==> config.mk <==
export PLATFORM = asap7
export DESIGN_NAME = sccb_cmd_writer
export DESIGN_NICKNAME = d
export VERILOG_FILES = /design/src/rtl/sccb_cmd_writer.sv
export SDC_FILE = /design/constraint.sdc
export NUM_CORES = 1
export LEC_CHECK = 0
export ABC_CLOCK_PERIOD_IN_PS = 780
export BUFFER_PORTS_ARGS = -buffer_cell BUFx2_ASAP7_75t_R
export CAP_MARGIN = 10
export CORE_ASPECT_RATIO = 1.1
export CORE_MARGIN = 1
export CORE_UTILIZATION = 60
export CORNER = TC
export CTS_BUF_LIST = BUFx8_ASAP7_75t_R
export DETAILED_ROUTE_END_ITERATION = 16
export GPL_TIMING_DRIVEN = 0
export HOLD_SLACK_MARGIN = 5.0
export PLACE_DENSITY_LB_ADDON = 0.08
export SETUP_SLACK_MARGIN = 2.0
export SYNTH_ARGS = -nofsm -noshare
export SYNTH_HDL_FRONTEND = slang
export SYNTH_SLANG_ARGS = --single-unit
==> constraint.sdc <==
# times in ps, capacitances in fF
create_clock -name clk -period 780 [get_ports clk]
set_input_delay 78 -clock clk [delete_from_list [all_inputs] [get_ports clk]]
set_output_delay 78 -clock clk [all_outputs]
set_load 3 [all_outputs]
==> src/rtl/sccb_cmd_writer.sv <==
// SCCB write engine: pulls {register, value} commands from the OV2640 LUT and
// shifts each out as a 3-byte SCCB write until the 16'hFFFF end marker.
module sccb_cmd_writer #(
  parameter int         CLK_FREQ  = 27000000,
  parameter int         SCCB_FREQ = 100000,
  parameter logic [7:0] DEV_ADDR  = 8'h60,
  parameter int         PWRUP_CYC = 27000,
  parameter int         SRST_CYC  = 27000
) (
  input  logic        clk,
  input  logic        rst_n,
  input  logic        start,
  input  logic [15:0] command,
  input  logic        finished,
  output logic        resend,
  output logic        advance,
  output logic        sioc,
  output logic        siod_oe,
  output logic        busy,
  output logic        done
);
  localparam int QDIV = CLK_FREQ / (4 * SCCB_FREQ);
  localparam int QW   = (QDIV > 1) ? $clog2(QDIV) : 1;
  localparam int CMAX = (PWRUP_CYC > SRST_CYC) ? PWRUP_CYC : SRST_CYC;
  localparam int CW   = (CMAX > 2) ? $clog2(CMAX) : 1;
  localparam logic [QW-1:0] QLAST     = QW'(QDIV - 1);
  localparam logic [CW-1:0] PWR_LAST  = CW'(PWRUP_CYC - 1);
  localparam logic [CW-1:0] SRST_LAST = CW'(SRST_CYC - 1);
  localparam logic [15:0]   SRST_CMD  = 16'h1280;

  typedef enum logic [3:0] {
    S_PWRUP, S_FETCH, S_CHECK, S_START, S_BITS, S_STOP, S_GAP, S_SRST, S_DONE
  } state_t;

  state_t          state;
  logic [QW-1:0]   qcnt;
  logic [2:0]      q;      // quarter index within phase (0..7 in GAP)
  logic [3:0]      bi;     // slot within byte, 8 = don't-care slot
  logic [1:0]      by;     // byte index: addr, reg, value
  logic [CW-1:0]   cnt;
  logic [15:0]     shreg;
  logic            fin;
  logic            qtick;

  assign qtick = (qcnt == QLAST);

  // Bus levels {sioc, siod_oe} for the quarter about to begin, so the
  // registered pins line up exactly with the state they belong to.
  function automatic logic [1:0] bus_lvl(state_t st, logic [2:0] qq, logic [3:0] sb,
                                         logic [1:0] bb, logic [15:0] cmd);
    logic [7:0] b;
    b = (bb == 2'd0) ? DEV_ADDR : (bb == 2'd1) ? cmd[15:8] : cmd[7:0];
    bus_lvl = 2'b10;
    case (st)
      S_START: bus_lvl = {qq[1:0] != 2'd3, qq[1:0] != 2'd0};
      S_BITS:  bus_lvl = {qq[1], (sb != 4'd8) && !b[3'd7 - sb[2:0]]};
      S_STOP:  bus_lvl = {qq[1:0] != 2'd0, !qq[1]};
      default: ;
    endcase
  endfunction

  always_ff @(posedge clk or negedge rst_n) begin
    if (!rst_n) begin
      state   <= S_PWRUP;
      qcnt    <= '0;
      q       <= '0;
      bi      <= '0;
      by      <= '0;
      cnt     <= '0;
      shreg   <= '0;
      fin     <= 1'b0;
      sioc    <= 1'b1;
      siod_oe <= 1'b0;
      resend  <= 1'b0;
      advance <= 1'b0;
      busy    <= 1'b1;
      done    <= 1'b0;
    end else begin
      resend  <= 1'b0;
      advance <= 1'b0;
      if (state inside {S_START, S_BITS, S_STOP, S_GAP})
        qcnt <= qtick ? '0 : qcnt + 1'b1;
      case (state)
        S_PWRUP:
          if (cnt == PWR_LAST) begin
            cnt    <= '0;
            resend <= 1'b1;
            state  <= S_FETCH;
          end else cnt <= cnt + 1'b1;
        // LUT needs two edges after resend/advance before command is valid
        S_FETCH:
          if (cnt == CW'(1)) begin
            cnt   <= '0;
            shreg <= command;
            fin   <= finished;
            state <= S_CHECK;
          end else cnt <= cnt + 1'b1;
        S_CHECK:
          if (fin) begin
            state <= S_DONE;
            busy  <= 1'b0;
            done  <= 1'b1;
          end else begin
            state <= S_START;
            qcnt  <= '0;
            q     <= '0;
            {sioc, siod_oe} <= bus_lvl(S_START, 3'd0, 4'd0, 2'd0, shreg);
          end
        S_START:
          if (qtick) begin
            if (q == 3'd3) begin
              state <= S_BITS;
              q     <= '0;
              bi    <= '0;
              by    <= '0;
              {sioc, siod_oe} <= bus_lvl(S_BITS, 3'd0, 4'd0, 2'd0, shreg);
            end else begin
              q <= q + 3'd1;
              {sioc, siod_oe} <= bus_lvl(S_START, q + 3'd1, bi, by, shreg);
            end
          end
        S_BITS:
          if (qtick) begin
            if (q != 3'd3) begin
              q <= q + 3'd1;
              {sioc, siod_oe} <= bus_lvl(S_BITS, q + 3'd1, bi, by, shreg);
            end else begin
              q <= '0;
              if (bi != 4'd8) begin
                bi <= bi + 4'd1;
                {sioc, siod_oe} <= bus_lvl(S_BITS, 3'd0, bi + 4'd1, by, shreg);
              end else begin
                bi <= '0;
                if (by != 2'd2) begin
                  by <= by + 2'd1;
                  {sioc, siod_oe} <= bus_lvl(S_BITS, 3'd0, 4'd0, by + 2'd1, shreg);
                end else begin
                  state <= S_STOP;
                  {sioc, siod_oe} <= bus_lvl(S_STOP, 3'd0, 4'd0, 2'd0, shreg);
                end
              end
            end
          end
        S_STOP:
          if (qtick) begin
            if (q == 3'd3) begin
              state <= S_GAP;
              q     <= '0;
              {sioc, siod_oe} <= 2'b10;
            end else begin
              q <= q + 3'd1;
              {sioc, siod_oe} <= bus_lvl(S_STOP, q + 3'd1, bi, by, shreg);
            end
          end
        S_GAP:
          if (qtick) begin
            if (q == 3'd7) begin
              q   <= '0;
              cnt <= '0;
              if (shreg == SRST_CMD) state <= S_SRST;
              else begin
                advance <= 1'b1;
                state   <= S_FETCH;
              end
            end else q <= q + 3'd1;
          end
        S_SRST:
          if (cnt == SRST_LAST) begin
            cnt     <= '0;
            advance <= 1'b1;
            state   <= S_FETCH;
          end else cnt <= cnt + 1'b1;
        S_DONE:
          if (start) begin
            resend <= 1'b1;
            busy   <= 1'b1;
            done   <= 1'b0;
            cnt    <= '0;
            state  <= S_FETCH;
          end
        default: state <= S_PWRUP;
      endcase
    end
  end
endmodule

## Word level (Yosys, flattened, before mapping)

Index checks and enable logic that the tools add are counted.

| cells by class | value |
|---|---|
| add/sub/neg operators | 7 |
| magnitude comparators | 2 |
| equality and inequality tests | 38 |
| muxes and demuxes | 84 |
| reduce and logical (&&, ||, !) cells | 26 |

Operators by type and width:

| operator | number |
|---|---|
| $mux 4 | 19 |
| $mux 15 | 5 |
| $pmux 15 s4 | 1 |
| $mux 8 | 4 |
| $pmux 4 s8 | 1 |
| $mux 7 | 4 |
| $ne 2x2->1 const B | 13 |
| $mux 1 | 25 |
| $mux 3 | 8 |
| $eq 16x13->1 const B | 1 |
| $eq 4x3->1 const B | 4 |
| $reduce_bool 4->1 | 4 |
| $add 15x1->15 const B | 1 |
| $eq 15x1->1 const B | 1 |
| $eq 15x15->1 const B | 1 |
| $reduce_and 5->1 | 3 |
| $reduce_and 13->1 | 1 |
| $mux 2 | 6 |
| $ne 2x1->1 const B | 6 |
| $pmux 3 s4 | 1 |
| $eq 4x2->1 const B | 2 |
| $lt 3x4->1 const B | 2 |
| $ne 4x4->1 const B | 2 |
| $pmux 1 s2 | 4 |
| other kinds (26) | 38 |

| word-level totals | value |
|---|---|
| register bits | 58 |
| input port bits | 20 |
| output and inout bits | 6 |
| word-level logic and storage cells | 171 |

## Logic depth before layout (Yosys ltp)

Gate-level depths: netlist (run 1).

| depth | value |
|---|---|
| depth after elaboration | 11 |
| mapped depth | 8 |
| mapped depth without buffers | 6 |

## Worst setup path after synthesis (run 1)

No wires, ideal clock.

| timing | value |
|---|---|
| path type | reg-to-reg |
| start point | register cnt[0] |
| end point | register cnt[13] |
| library setup time | 18.5 ps |
| data arrival time | 312.8 ps |
| data required time | 761.5 ps |
| setup slack | 448.7 ps |
| stages on the path, launching flop included | 7 |
| path buffers | 0 |
| clock period less this slack | 331.3 ps |
| path through | DFFASRHQNx1 -> OR3x1 -> OR2x2 -> OR5x1 -> OR5x1 -> XOR2x2 -> AND2x4 |

| between the ends | value |
|---|---|
| cells in the longest elaborated chain, start to end | 3 |
| elaborated cells on any way between the ends | 6 |
| those cells by class | add/sub (1); eq/ne (2); mux (3) |

Ends and longest elaborated chain:

| what | RTL line | text |
|---|---|---|
| from (decl) | 40 | `logic [CW-1:0] cnt;` |
| from (signal assigned) | 89 | `end else cnt <= cnt + 1'b1;` |
| from (signal assigned) | 97 | `end else cnt <= cnt + 1'b1;` |
| from (signal assigned) | 172 | `end else cnt <= cnt + 1'b1;` |
| $add 15x1->15, or another cell as far along | 89, 97, 172 |  |
| $mux 15 (on tied branches) | 92, 85, 168 |  |
| $pmux 15 s4 * | 83 | `case (state)` |

Mark *: on every way between the ends. The rest lies on a longest branch, timed or not.
A chain may end at the register's enable or synchronous reset.

## Worst setup path in the final report (run 1)

| timing | value |
|---|---|
| start point | register q[0] |
| end point | register cnt[6] |

| between the ends | value |
|---|---|
| cells in the longest elaborated chain, start to end | 3 |

Ends and longest elaborated chain:

| what | RTL line | text |
|---|---|---|
| from (decl) | 37 | `logic [2:0] q;` |
| from (signal assigned) | 118 | `q <= q + 3'd1;` |
| from (signal assigned) | 125 | `q <= q + 3'd1;` |
| from (signal assigned) | 151 | `q <= q + 3'd1;` |
| $eq 3x3->1 | 157 | `if (q == 3'd7) begin` |
| $ne 2x1->1 (no line) | - |  |
| $reduce_and 4->1 (no line) | - |  |

Every way passes these cells.

==> summary.txt, run 1 <==
GRT
  • Vias in the first global route: approximately 3,600
  • Congestion Overflow GR: 0
  • GRT Overall Usage: around a tenth
  • Pin count of the biggest net entering global routing: 59
  • First-pass GRT wire length: approximately 1600 µm

Clocking
  • CTS Hold Bufs: 0
  • CTS resizes: 0
  • Worst-path clk slew: approximately 14 ps
  • H-tree depth: 3
  • CTS root buf: BUFx8
  • Total CTS buffers: 9
  • CTS max path bufs: 2
  • Clk sink count: between 50 and 60
  • CTS tree: done
  • Post-CTS setup buffer count: 0
  • Skew-Pair Late Insertion Delay: 52 ps

Critical path
  • CP max stage delay: roughly 81 ps
  • Critical Path, Cell by Cell: OR3x1, OR5x1, AO211x2, BUFx4f, OR4x1, XOR2x2, AND2x4
  • Crit path capture type: flop
  • WP buf/inv: 1
  • Crit path max-delay family: simple AND/OR/NAND/NOR gates
  • CP Launch Type: flop
  • Slowest stage cell, crit path: DFFASRHQNx1
  • Critical-path maximum fanout: 10
  • Req. time, crit path: between 800 and 900 ps
  • CP Class: reg2reg
  • Worst Path Arrival: 393 ps

Logic synthesis
  • Yosys reg bits: between 50 and 60
  • Mapped Avg Cell Area: about 0.14 µm²
  • Register area share after synthesis: 40.5%
  • Post-synth cell types: 40
  • Mapped Area: 54.3 µm²
  • Mapped Cells: 392
  • FFs w/ async S/R, synth: 100%
  • Yosys warns: 1
  • Ys flop type: DFFASRHQNx1

Power and ir drop
  • Clock power frac: 19.6%
  • LEAKAGE: roughly 47 nW
  • Switch share: between 30% and 40%
  • Cell Pwr Density: about 6900 nW/µm²
  • Pint: about 0.26 mW
  • Net Sw Power: approximately 0.17 mW
  • Worst IR Drop VDD: between 2 and 2.5 mV
  • Comb power frac: 50.8%
  • Register share of total power: between 20% and 30%

Floorplan
  • I/O pin cnt: 26
  • Die Y-Extent: between 10 and 15 µm
  • Placeable Area: between 80 and 90 µm²
  • Row count: 36
  • Die Area: approximately 130 µm²
  • Die W: 11.1 µm
  • Starting Density: slightly above 60%

Final layout
  • Share of cells above drive strength 1: around 29%
  • Non-filler instance count after layout: approximately 560
  • Most frequent cells in the layout: 58 x DFFASRHQNx1, 58 x TIEHIx1, 41 x AO21x1
  • Multi-input gate area: approximately 29 µm²
  • Design area: 62.9 µm²
  • Nets: 505
  • FF/Latch Area: 22.0 µm²
  • Synth-to-Final Area Change: 16.0%
  • Fill cell total of the finished layout: just under 500
  • ANT cells: 0

Routing
  • Wire per inst: ~1.8 µm
  • Via-to-Cell Ratio: roughly 6.9
  • DR vias: about 3,900
  • Drt pass-1 iters: 3
  • Drt initial violations: between 70 and 80
  • Post-DRT Antenna Nets: 0
  • Routed wire length: 984 µm
  • DRC: 0

STA
  • Final setup violation count: 0
  • Final hold violations: 0
  • Worst-Margin Slew: ~260 ps
  • Clock skew: 2.90 ps
  • Setup WS post-layout: around 420 ps
  • RSZ-0062 raised after global routing: no
  • Post-route minimum period: 358 ps
  • Hold WS: around 46 ps
  • Max frequency: around 2800 MHz
  • Slew headroom: between 20% and 30%
  • Pins Over Slew Limit: 0
  • Tcrit/Tclk final: a little under half
  • Setup TNS: 0 ps

Placed design
  • Area after DPL: ~61 µm²
  • Setup Slack @ Placement: roughly 430 ps
  • RePlAce Congestion: 0.556
  • PortBufs: 25
  • DP Wirelength: 729 µm
  • Cell total after placement: approximately 550

Status
  • Status: complete, no violations

Flow run
  • Max Cap Viol: 0

Min path
  • Hold Path Class: in2reg
==> cells by family after synthesis <==
family	share of synthesized area, %
buffers and inverters	6.05
other	0.0806
XOR/XNOR	4.14
flip-flops	40.5
AND/OR/NAND/NOR	29.6
AO/OA/AOI/OAI	19.6
==> flip-flops by register name (all words and copies together) (netlist names) <==
name / count
by: 2
busy: 1
shreg: 16
bi: 4
fin: 1
sioc: 1
resend: 1
state: 4
advance: 1
qcnt: 7
siod_oe: 1
done: 1
q: 3
cnt: 15
==> power groups by stage <==
stage	Clock (mW)	Sequential, mW	Combinational [mW]
after detailed placement	0	0.130	0.220
after CTS	0.0862	0.129	0.220
final	0.0854	0.129	0.221
after global placement	0	0.130	0.218
after floorplan	0	0.126	0.195
after global routing	0.0892	0.130	0.232
==> synth_stat cells (all sizes together), types with 12 or more instances <==
master     instances  area, µm²
AND2              25       2.36
OA21              22       2.25
AND4              15       1.53
BUF               20       1.92
INV               31       1.36
DFFASRHQN         58       22.0
AND3              19       1.68
OAI21             12       1.40
OR3               20       1.75
OR4               12       1.24
AO21              41       3.59
NAND2             25       2.25
NOR2              24       2.10
==> worst paths after layout <==
kind	from	endpoint	slack, ps	cells after the start
min in group asynchronous	rst_n	bi[1]	77	1
worst max register to register	q[0]	cnt[6]	422	7
worst max-delay path	q[0]	cnt[6]	422	7
max in group asynchronous	rst_n	busy	599	1
worst min-delay path	command[10]	shreg[10]	46	2
worst min register to register	done	done	58	1
==> metal layers <==
layer  vias up  share of wire, %  track usage, %  wire length, µm
M1        1524                 -               -                -
M2        2131                37            21.3              360
M3         187                52            19.3              510
M4          21               9.3            2.92               92
M5           0               2.1            2.73               21
M6           0                 0               0                0
M7           -                 0               0                0
==> through the flow <==
step | power [mW] | util, %
floorplan | 0.321 | -
global placement | 0.348 | 69.2
detailed placement | 0.350 | 69.2
CTS | 0.435 | 71.8
global route | 0.451 | 71.8
finish | 0.435 | 71.8
==> cell type report <==
| type | instances | share of cell area (%) |
|---|---|---|
| Clock inverter | 5 | 0.556 |
| Tap cell | 72 | 3.34 |
| Sequential cell | 58 | 34.9 |
| Inverter | 31 | 2.15 |
| Multi-Input combinational cell | 282 | 46.0 |
| Timing Repair Buffer | 25 | 2.90 |
| Buffer | 20 | 3.06 |
| Tie cell | 58 | 4.03 |
| Clock buffer | 11 | 3.06 |
Note: power is estimated with default switching activity, not from simulation.
==> run 2: changes to the inputs <==
ABC_CLOCK_PERIOD_IN_PS = 300   (was 780)
CORE_UTILIZATION = 57   (was 60)
clock period = 300 ps   (was 780 ps; I/O delays follow)
==> run 2 against run 1 <==
  * The flow now finishes with violations (negative setup slack)
  * Sequential share of layout area decreased by 3.2 points
  * Design area increased by 10%
  * Die area increased by 4.3%
  * Clock power increased by 140%
  * Largest cell class unchanged
==> summary.txt, run 2 (synthesized netlist as in run 1, its figures left out) <==
Status
  • Status: finished, violations left
  • Failing checks: negative setup slack

STA
  • Clock skew: 3.34 ps (+0.445 ps)
  • Slew headroom: 19.9% (-0.23 points)
  • Setup WS post-layout: -15.5 ps (-438 ps)
  • RSZ-0062 raised after global routing: yes
  • Hold WS: 14.1 ps (-31.8 ps)
  • Final hold violations: 0 (unchanged)
  • Max frequency: 3170 MHz (+13%)
  • Setup TNS: -119 ps (-119 ps)
  • Pins Over Slew Limit: 0 (unchanged)
  • Post-route minimum period: 315 ps (-42.2 ps)
  • Tcrit/Tclk final: 105% (+59 points)
  • Final setup violation count: 13 (+13)
  • Worst-Margin Slew: 256 ps (+0.722 ps)

Placed design
  • PortBufs: 25 (unchanged)
  • DP Wirelength: 732 µm (+0.36%)
  • RePlAce Congestion: 0.554 (-0.38%)

Power and ir drop
  • Pint: 0.810 mW (+210%)
  • Switch share: 38.2% (-1.5 points)
  • Register share of total power: 25.0% (-4.6 points)
  • Comb power frac: 59.0% (+8.2 points)
  • Worst IR Drop VDD: 6.84 mV (+220%)
  • Clock power frac: 15.9% (-3.7 points)
  • LEAKAGE: 57.5 nW (+21%)
  • Cell Pwr Density: 18,900 nW/µm² (+170%)
  • Net Sw Power: 0.501 mW (+190%)

Routing
  • Post-DRT Antenna Nets: 0 (unchanged)
  • DR vias: 4,197 (+8.6%)
  • Via-to-Cell Ratio: 6.75 (-1.8%)
  • Drt initial violations: 142 (+89%)
  • Wire per inst: 1.75 µm (+0.18%)
  • DRC: 0 (unchanged)
  • Drt pass-1 iters: 4 (+1)
  • Routed wire length: 1090 µm (+11%)

Critical path
  • Critical path endpoint: cnt[6]
  • CP Class: reg2reg
  • Req. time, crit path: 335 ps (-480 ps)
  • Worst path depth: 7 (unchanged)
  • CP Launch Type: flop
  • Critical Path, Cell by Cell: OR3x1, OR5x1, AO211x2, BUFx6f, OR4x1, XOR2x2, AND2x4
  • WP buf/inv: 1 (unchanged)
  • RR Startpoint: q[0]
  • Crit path launch: q[0]
  • Worst r2r dst: cnt[6]
  • CP max stage delay: 64 ps (-17 ps)
  • Path depth of the worst reg2reg path: 7 (unchanged)
  • Critical-path maximum fanout: 5 (-5)
  • Crit path max-delay family: simple AND/OR/NAND/NOR gates
  • Crit path capture type: flop
  • Reg2reg setup slack: -15 ps (-438 ps)
  • Slowest stage cell, crit path: DFFASRHQNx1
  • Worst Path Arrival: 350 ps (-43 ps)

Final layout
  • Share of cells above drive strength 1: 39.4% (+10 points)
  • Most frequent cells in the layout: 58 x DFFASRHQNx1, 58 x TIEHIx1, 44 x BUFx2
  • Nets: 564 (+12%)
  • Layout Utilization: 75.2% (+3.4 points)
  • Largest regs: shreg: 16 flops, cnt: 15 flops, qcnt: 7 flops
  • Max reg flops: 16 (unchanged)
  • Largest register by flop count: shreg
  • Fill cell total of the finished layout: 499 (+1.0%)
  • ANT cells: 0 (unchanged)
  • Synth-to-Final Area Change: 27.9%

Flow run
  • Max Cap Viol: 0 (unchanged)

Clocking
  • CTS max path bufs: 2 (unchanged)
  • Worst-path clk slew: 15 ps (about the same)
  • Skew-Pair Late Insertion Delay: 53 ps (about the same)
  • H-tree depth: 3 (unchanged)
  • CTS root buf: BUFx8
  • Clk sink count: 58 (unchanged)
  • CTS tree: done
  • Total CTS buffers: 9 (unchanged)

GRT
  • Congestion Overflow GR: 0 (unchanged)
  • GRT Overall Usage: 10.2% (+0.76 points)
  • Vias in the first global route: 3,956 (+9.6%)
  • First-pass GRT wire length: 1820 µm (+11%)
  • Pin count of the biggest net entering global routing: 59 (unchanged)

Floorplan
  • Die W: 11.3 µm (+2.1%)
  • Die Y-Extent: 12.2 µm (+2.2%)
  • Starting Density: 58.8% (-3.1 points)
  • Die Area: 138 µm² (+4.3%)
  • Placeable Area: 92.2 µm² (+5.2%)
  • Row count: 37 (+2.8%)
  • I/O pin cnt: 26 (unchanged)

Min path
  • Hold Path Class: in2reg
[run 2: cell types whose count changed in the layout (fill, tap and decap cells not counted), sizes merged]
cell	before	now
BUF	56	114
[run 2: how the worst min path moves through the flow]
stage	startpoint	endpoint	cells past startpoint
2_1_floorplan	rst_n	busy	0
3_3_place_gp	command[15]	shreg[15]	2
3_5_place_dp	command[13]	shreg[13]	2
4_1_cts	command[9]	shreg[9]	3
5_1_grt	command[6]	shreg[6]	3
6_report	command[3]	shreg[3]	3
[run 2: final cells by class]
type | instances | area [µm²] | share of cell area, %
clock buffer | 10 | 1.75 | 2.52
sequential | 58 | 22.0 | 31.7
tap | 74 | 2.16 | 3.11
tie | 58 | 2.54 | 3.66
multi-input combinational | 282 | 29.5 | 42.5
buffer | 18 | 2.19 | 3.15
timing repair buffer | 86 | 7.41 | 10.7
inverter | 31 | 1.47 | 2.12
clock inverter | 5 | 0.365 | 0.525
[run 2: per-stage QoR]
step / worst slack, ps / power, mW / std cells / instance area, µm²
2_1_floorplan: -27.8 / 0.842 / 449 / 56.8
3_3_place_gp: -38.9 / 0.912 / 548 / 60.8
3_5_place_dp: -40.7 / 0.919 / 548 / 60.8
4_1_cts: -22.2 / 1.26 / 608 / 67.7
5_1_grt: -19.3 / 1.36 / 622 / 69.4
6_report: -15.5 / 1.31 / 622 / 69.4
[run 2: metal layers]
layer | global-route usage [%] | routed length, µm | up-vias
M6 | 0 | 0 | 0
M4 | 2.11 | 94 | 28
M1 | - | - | 1641
M7 | 0 | 0 | -
M3 | 21.3 | 568 | 253
M2 | 23.1 | 398 | 2275
M5 | 3.47 | 30 | 0
[run 2: power by group through the flow]
stage / Combinational, mW / Sequential, mW / Clock, mW
floorplan: 0.515 / 0.327 / 0
global placement: 0.574 / 0.337 / 0
detailed placement: 0.580 / 0.339 / 0
CTS: 0.714 / 0.330 / 0.212
global route: 0.804 / 0.333 / 0.219
finish: 0.774 / 0.328 / 0.209
[run 2: repair_timing]
action / 4_1_cts / 5_1_grt
hold buffers: 15 / 0
pin swaps: 24 / 13
setup buffers: 30 / 15
cloned: 1 / 0
gates resized for setup: 27 / 14
endpoints found under the setup margin: 41 / 25
hold endpoints to repair: 15 / 0
[run 2: worst reg2reg max path: cells and delay by family, from the launching register on]
| family | cells | stage delay [ps] |
|---|---|---|
| flip-flops | 1 | 64 |
| AO/OA/AOI/OAI | 1 | 34 |
| XOR/XNOR | 1 | 36 |
| AND/OR/NAND/NOR | 4 | 142 |
| buffers and inverters | 1 | 23 |
==> run 3: changes to the inputs <==
ABC_AREA = 1   (was default)
==> run 3 against run 2 <==
  * The flow now finishes without violations
  * Flip-flop and latch count did not move
  * Hold slack got worse by 6.9 ps
  * Clock power is 3% lower
  * Core utilization down 4.0 points
  * Sequential power up 24%
  * Worst setup slack improved by 24 ps
  * Critical path type unchanged
  * Critical path depth unchanged
  * Die area is 7.5% higher
  * Sequential share of layout area down 1.4 points
  * Highest routed layer unchanged
  * Largest power group unchanged
  * Critical endpoint is now shreg[7]
  * Synthesized area increased by 9.1%
==> summary.txt, run 3 <==
Routing
  • Drt initial violations: 85 (-40%)
  • DR vias: 4,195 (-0.048%)
  • Post-DRT Antenna Nets: 0 (unchanged)
  • M4 WL: 72 µm (-23%)
  • Routed wire length: 1050 µm (-4.2%)
  • Wire per inst: 1.56 µm (-11%)
  • Via-to-Cell Ratio: 6.28 (-6.9%)
  • Routed wl M3: 555 µm (-2.3%)
  • Drt pass-1 iters: 4 (unchanged)
  • DRC: 0 (unchanged)
  • WL M2: 396 µm (-0.50%)

STA
  • Setup TNS: 0 ps (+119 ps)
  • Worst-Margin Slew: 259 ps (+2.48 ps)
  • Final hold violations: 0 (unchanged)
  • Clock skew: 3.62 ps (+0.278 ps)
  • Setup WS post-layout: 8.18 ps (+23.7 ps)
  • Final setup violation count: 0 (-13)
  • Pins Over Slew Limit: 0 (unchanged)
  • Slew headroom: 19.2% (-0.78 points)
  • Max frequency: 3430 MHz (+8.1%)
  • Tcrit/Tclk final: 97.3% (-7.9 points)
  • Post-route minimum period: 292 ps (-23.7 ps)
  • RSZ-0062 raised after global routing: yes

Critical path
  • Req. time, crit path: 346 ps (+11 ps)
  • Worst Path Arrival: 338 ps (-12 ps)
  • CP Launch Type: flop
  • CP Class: reg2reg
  • Crit path capture type: flop
  • CP max stage delay: 82 ps (+19 ps)
  • Crit path launch: state[0]
  • RR Startpoint: state[0]
  • Path depth of the worst reg2reg path: 7 (unchanged)
  • Slowest stage cell, crit path: DFFASRHQNx1
  • Critical Path, Cell by Cell: BUFx3, NOR2x1, AND2x4, AND5x2, BUFx3, NOR2x1, AO21x1
  • Reg2reg setup slack: 8 ps (+24 ps)
  • Critical-path maximum fanout: 10 (+5)
  • Critical path endpoint: shreg[7]
  • Worst r2r dst: shreg[7]

Placed design
  • PortBufs: 25 (unchanged)
  • RePlAce Congestion: 0.570 (+2.9%)
  • DP Wirelength: 767 µm (+4.8%)
  • Setup Slack @ Placement: -10.7 ps (+30.0 ps)

Logic synthesis
  • Mapped Avg Cell Area: 0.133 µm² (-3.9%)
  • Most common cell in the synthesized netlist: DFFASRHQNx1
  • Share of the synthesized area in the top cell type: 37.2% (-3.4 points)
  • Synth cell count leaders: 58 x DFFASRHQNx1, 57 x INVx1, 55 x NOR2x1, 41 x AO21x1, 34 x NAND2x1
  • Yosys reg bits: 58 (unchanged)
  • Mapped Area: 59.2 µm² (+9.1%)
  • Mapped Cells: 445 (+14%)
  • FFs w/ async S/R, synth: 100% (unchanged)
  • Register area share after synthesis: 37.2% (-3.4 points)
  • Yosys warns: 1 (unchanged)
  • Synth area leader: DFFASRHQNx1
  • Post-synth cell types: 39 (-2.5%)
  • Ys flop type: DFFASRHQNx1
  • Synth area leaders: DFFASRHQNx1 37%, NOR2x1 8.1%, AO21x1 6.1%, OAI21x1 5.7%, NAND2x1 5.0%

Final layout
  • Largest regs: shreg: 16 flops, cnt: 15 flops, qcnt: 7 flops
  • Max reg flops: 16 (unchanged)
  • ANT cells: 0 (unchanged)
  • Synth-to-Final Area Change: 22.5%
  • Largest register by flop count: shreg
  • Layout Utilization: 71.3% (-4.0 points)
  • Most frequent cells in the layout: 58 x DFFASRHQNx1, 58 x TIEHIx1, 56 x INVx1
  • Share of cells above drive strength 1: 30.8% (-8.6 points)
  • Nets: 606 (+7.4%)

Floorplan
  • Placeable Area: 102 µm² (+10%)
  • I/O pin cnt: 26 (unchanged)
  • Starting Density: 58.1% (-0.67 points)
  • Die Area: 149 µm² (+7.5%)
  • Die W: 11.7 µm (+3.7%)
  • Die Y-Extent: 12.7 µm (+3.7%)
  • Row count: 39 (+5.4%)

GRT
  • Congestion Overflow GR: 0 (unchanged)
  • Pin count of the biggest net entering global routing: 59 (unchanged)
  • First-pass GRT wire length: 1710 µm (-5.9%)
  • GRT Overall Usage: 8.67% (-1.5 points)
  • Vias in the first global route: 3,916 (-1.0%)

Flow run
  • Max Cap Viol: 0 (unchanged)

Power and ir drop
  • Cell Pwr Density: 20,400 nW/µm² (+8.1%)
  • Worst IR Drop VDD: 6.29 mV (-8.0%)
  • Power Total: 1.48 mW (+13%)
  • LEAKAGE: 56.1 nW (-2.5%)

Min path
  • Hold Crit Depth: 3 (unchanged)
  • Hold Path Class: in2reg

Clocking
  • CTS root buf: BUFx8
  • Skew-Pair Late Insertion Delay: 53 ps (about the same)
  • H-tree depth: 3 (unchanged)
  • CTS max path bufs: 2 (unchanged)
  • Total CTS buffers: 9 (unchanged)
  • Worst-path clk slew: 14 ps (about the same)
  • Clk sink count: 58 (unchanged)
  • CTS tree: done

Status
  • Status: complete, no violations
## run 3: cell count changes after synthesis, moves of 8 or more
cell     previous run  this run
NOR2x1             24        55
INVx1              31        57
OAI21x1            12        29
BUFx2              14         2
OA21x2             22        10
NAND3x1             1        12
NAND2x1            24        34
OR4x1              11         1
OAI22x1             2        11
OR3x1              20        11
OR5x1               9         0
AOI21x1             4        12
OR2x2              11         3
## run 3: kinds of logic (layout without fill, tap and decap cells)
| group | after synthesis | count (layout) | share of synthesized area (%) |
|---|---|---|---|
| flip-flops | 58 | 58 | 37.2 |
| AND/OR/NAND/NOR | 189 | 189 | 32.7 |
| buffers and inverters | 77 | 165 | 7.07 |
| other | 1 | 58 | 0.0739 |
| AO/OA/AOI/OAI | 110 | 110 | 20.3 |
| XOR/XNOR | 10 | 10 | 2.71 |
## run 3: what timing repair did
item,in CTS,in global routing
pin swaps,2,9
setup buffers,6,23
resized for setup,4,15
cloned,0,2
endpoints found under the hold margin,17,0
endpoints found under the setup margin,17,33
hold buffers,17,0
## run 3: cell type report
type,instances,area (µm²)
multi-input cells,309,33.6
clock buffers,10,1.75
tie cells,58,2.54
flip-flops and latches,58,22.0
plain buffers,11,1.18
repair buffers,73,5.82
inverters,66,3.12
clock inverters,5,0.277
fillers,552,29.3
well taps,78,2.27
## run 3: worst max-delay path: cells and delay by family (launching register included)
family,cells,cell delay [ps]
DFF,1,82
AOI/OAI and AO/OA,1,24
and+or+nand+nor,4,107
buffers and inverters,2,67
## run 3: worst min-delay path by stage
stage	startpoint	endpoint	slack, ps
4_1_cts	start	state[3]	7
3_3_place_gp	command[6]	shreg[6]	55
3_5_place_dp	command[12]	shreg[12]	55
6_report	start	state[3]	7
5_1_grt	start	state[3]	6
2_1_floorplan	rst_n	busy	3
## run 3: metal layers
metal  GRT usage, %  vias up  part of all wire [%]
M6                0        0                     0
M5             2.12        0                   2.0
M3             18.2      178                    53
M2             19.6     2302                    38
M4             2.34       25                   6.9
M7                0        -                     0
M1                -     1690                     -
## run 3: where the power goes
group	switching, mW	leakage, nW	internal [mW]
clock network	0.0856	2.62	0.116
logic	0.469	44.6	0.404
registers	0.0998	8.89	0.307
total	0.655	56.1	0.827
## run 3: stage by stage
stage | cell area [µm²] | hold WS [ps] | cells
2_1_floorplan | 61.7 | 3.33 | 502
3_3_place_gp | 65.8 | 54.5 | 605
3_5_place_dp | 65.8 | 54.7 | 605
4_1_cts | 69.7 | 7.41 | 643
5_1_grt | 72.5 | 6.29 | 668
6_report | 72.5 | 7.21 | 668
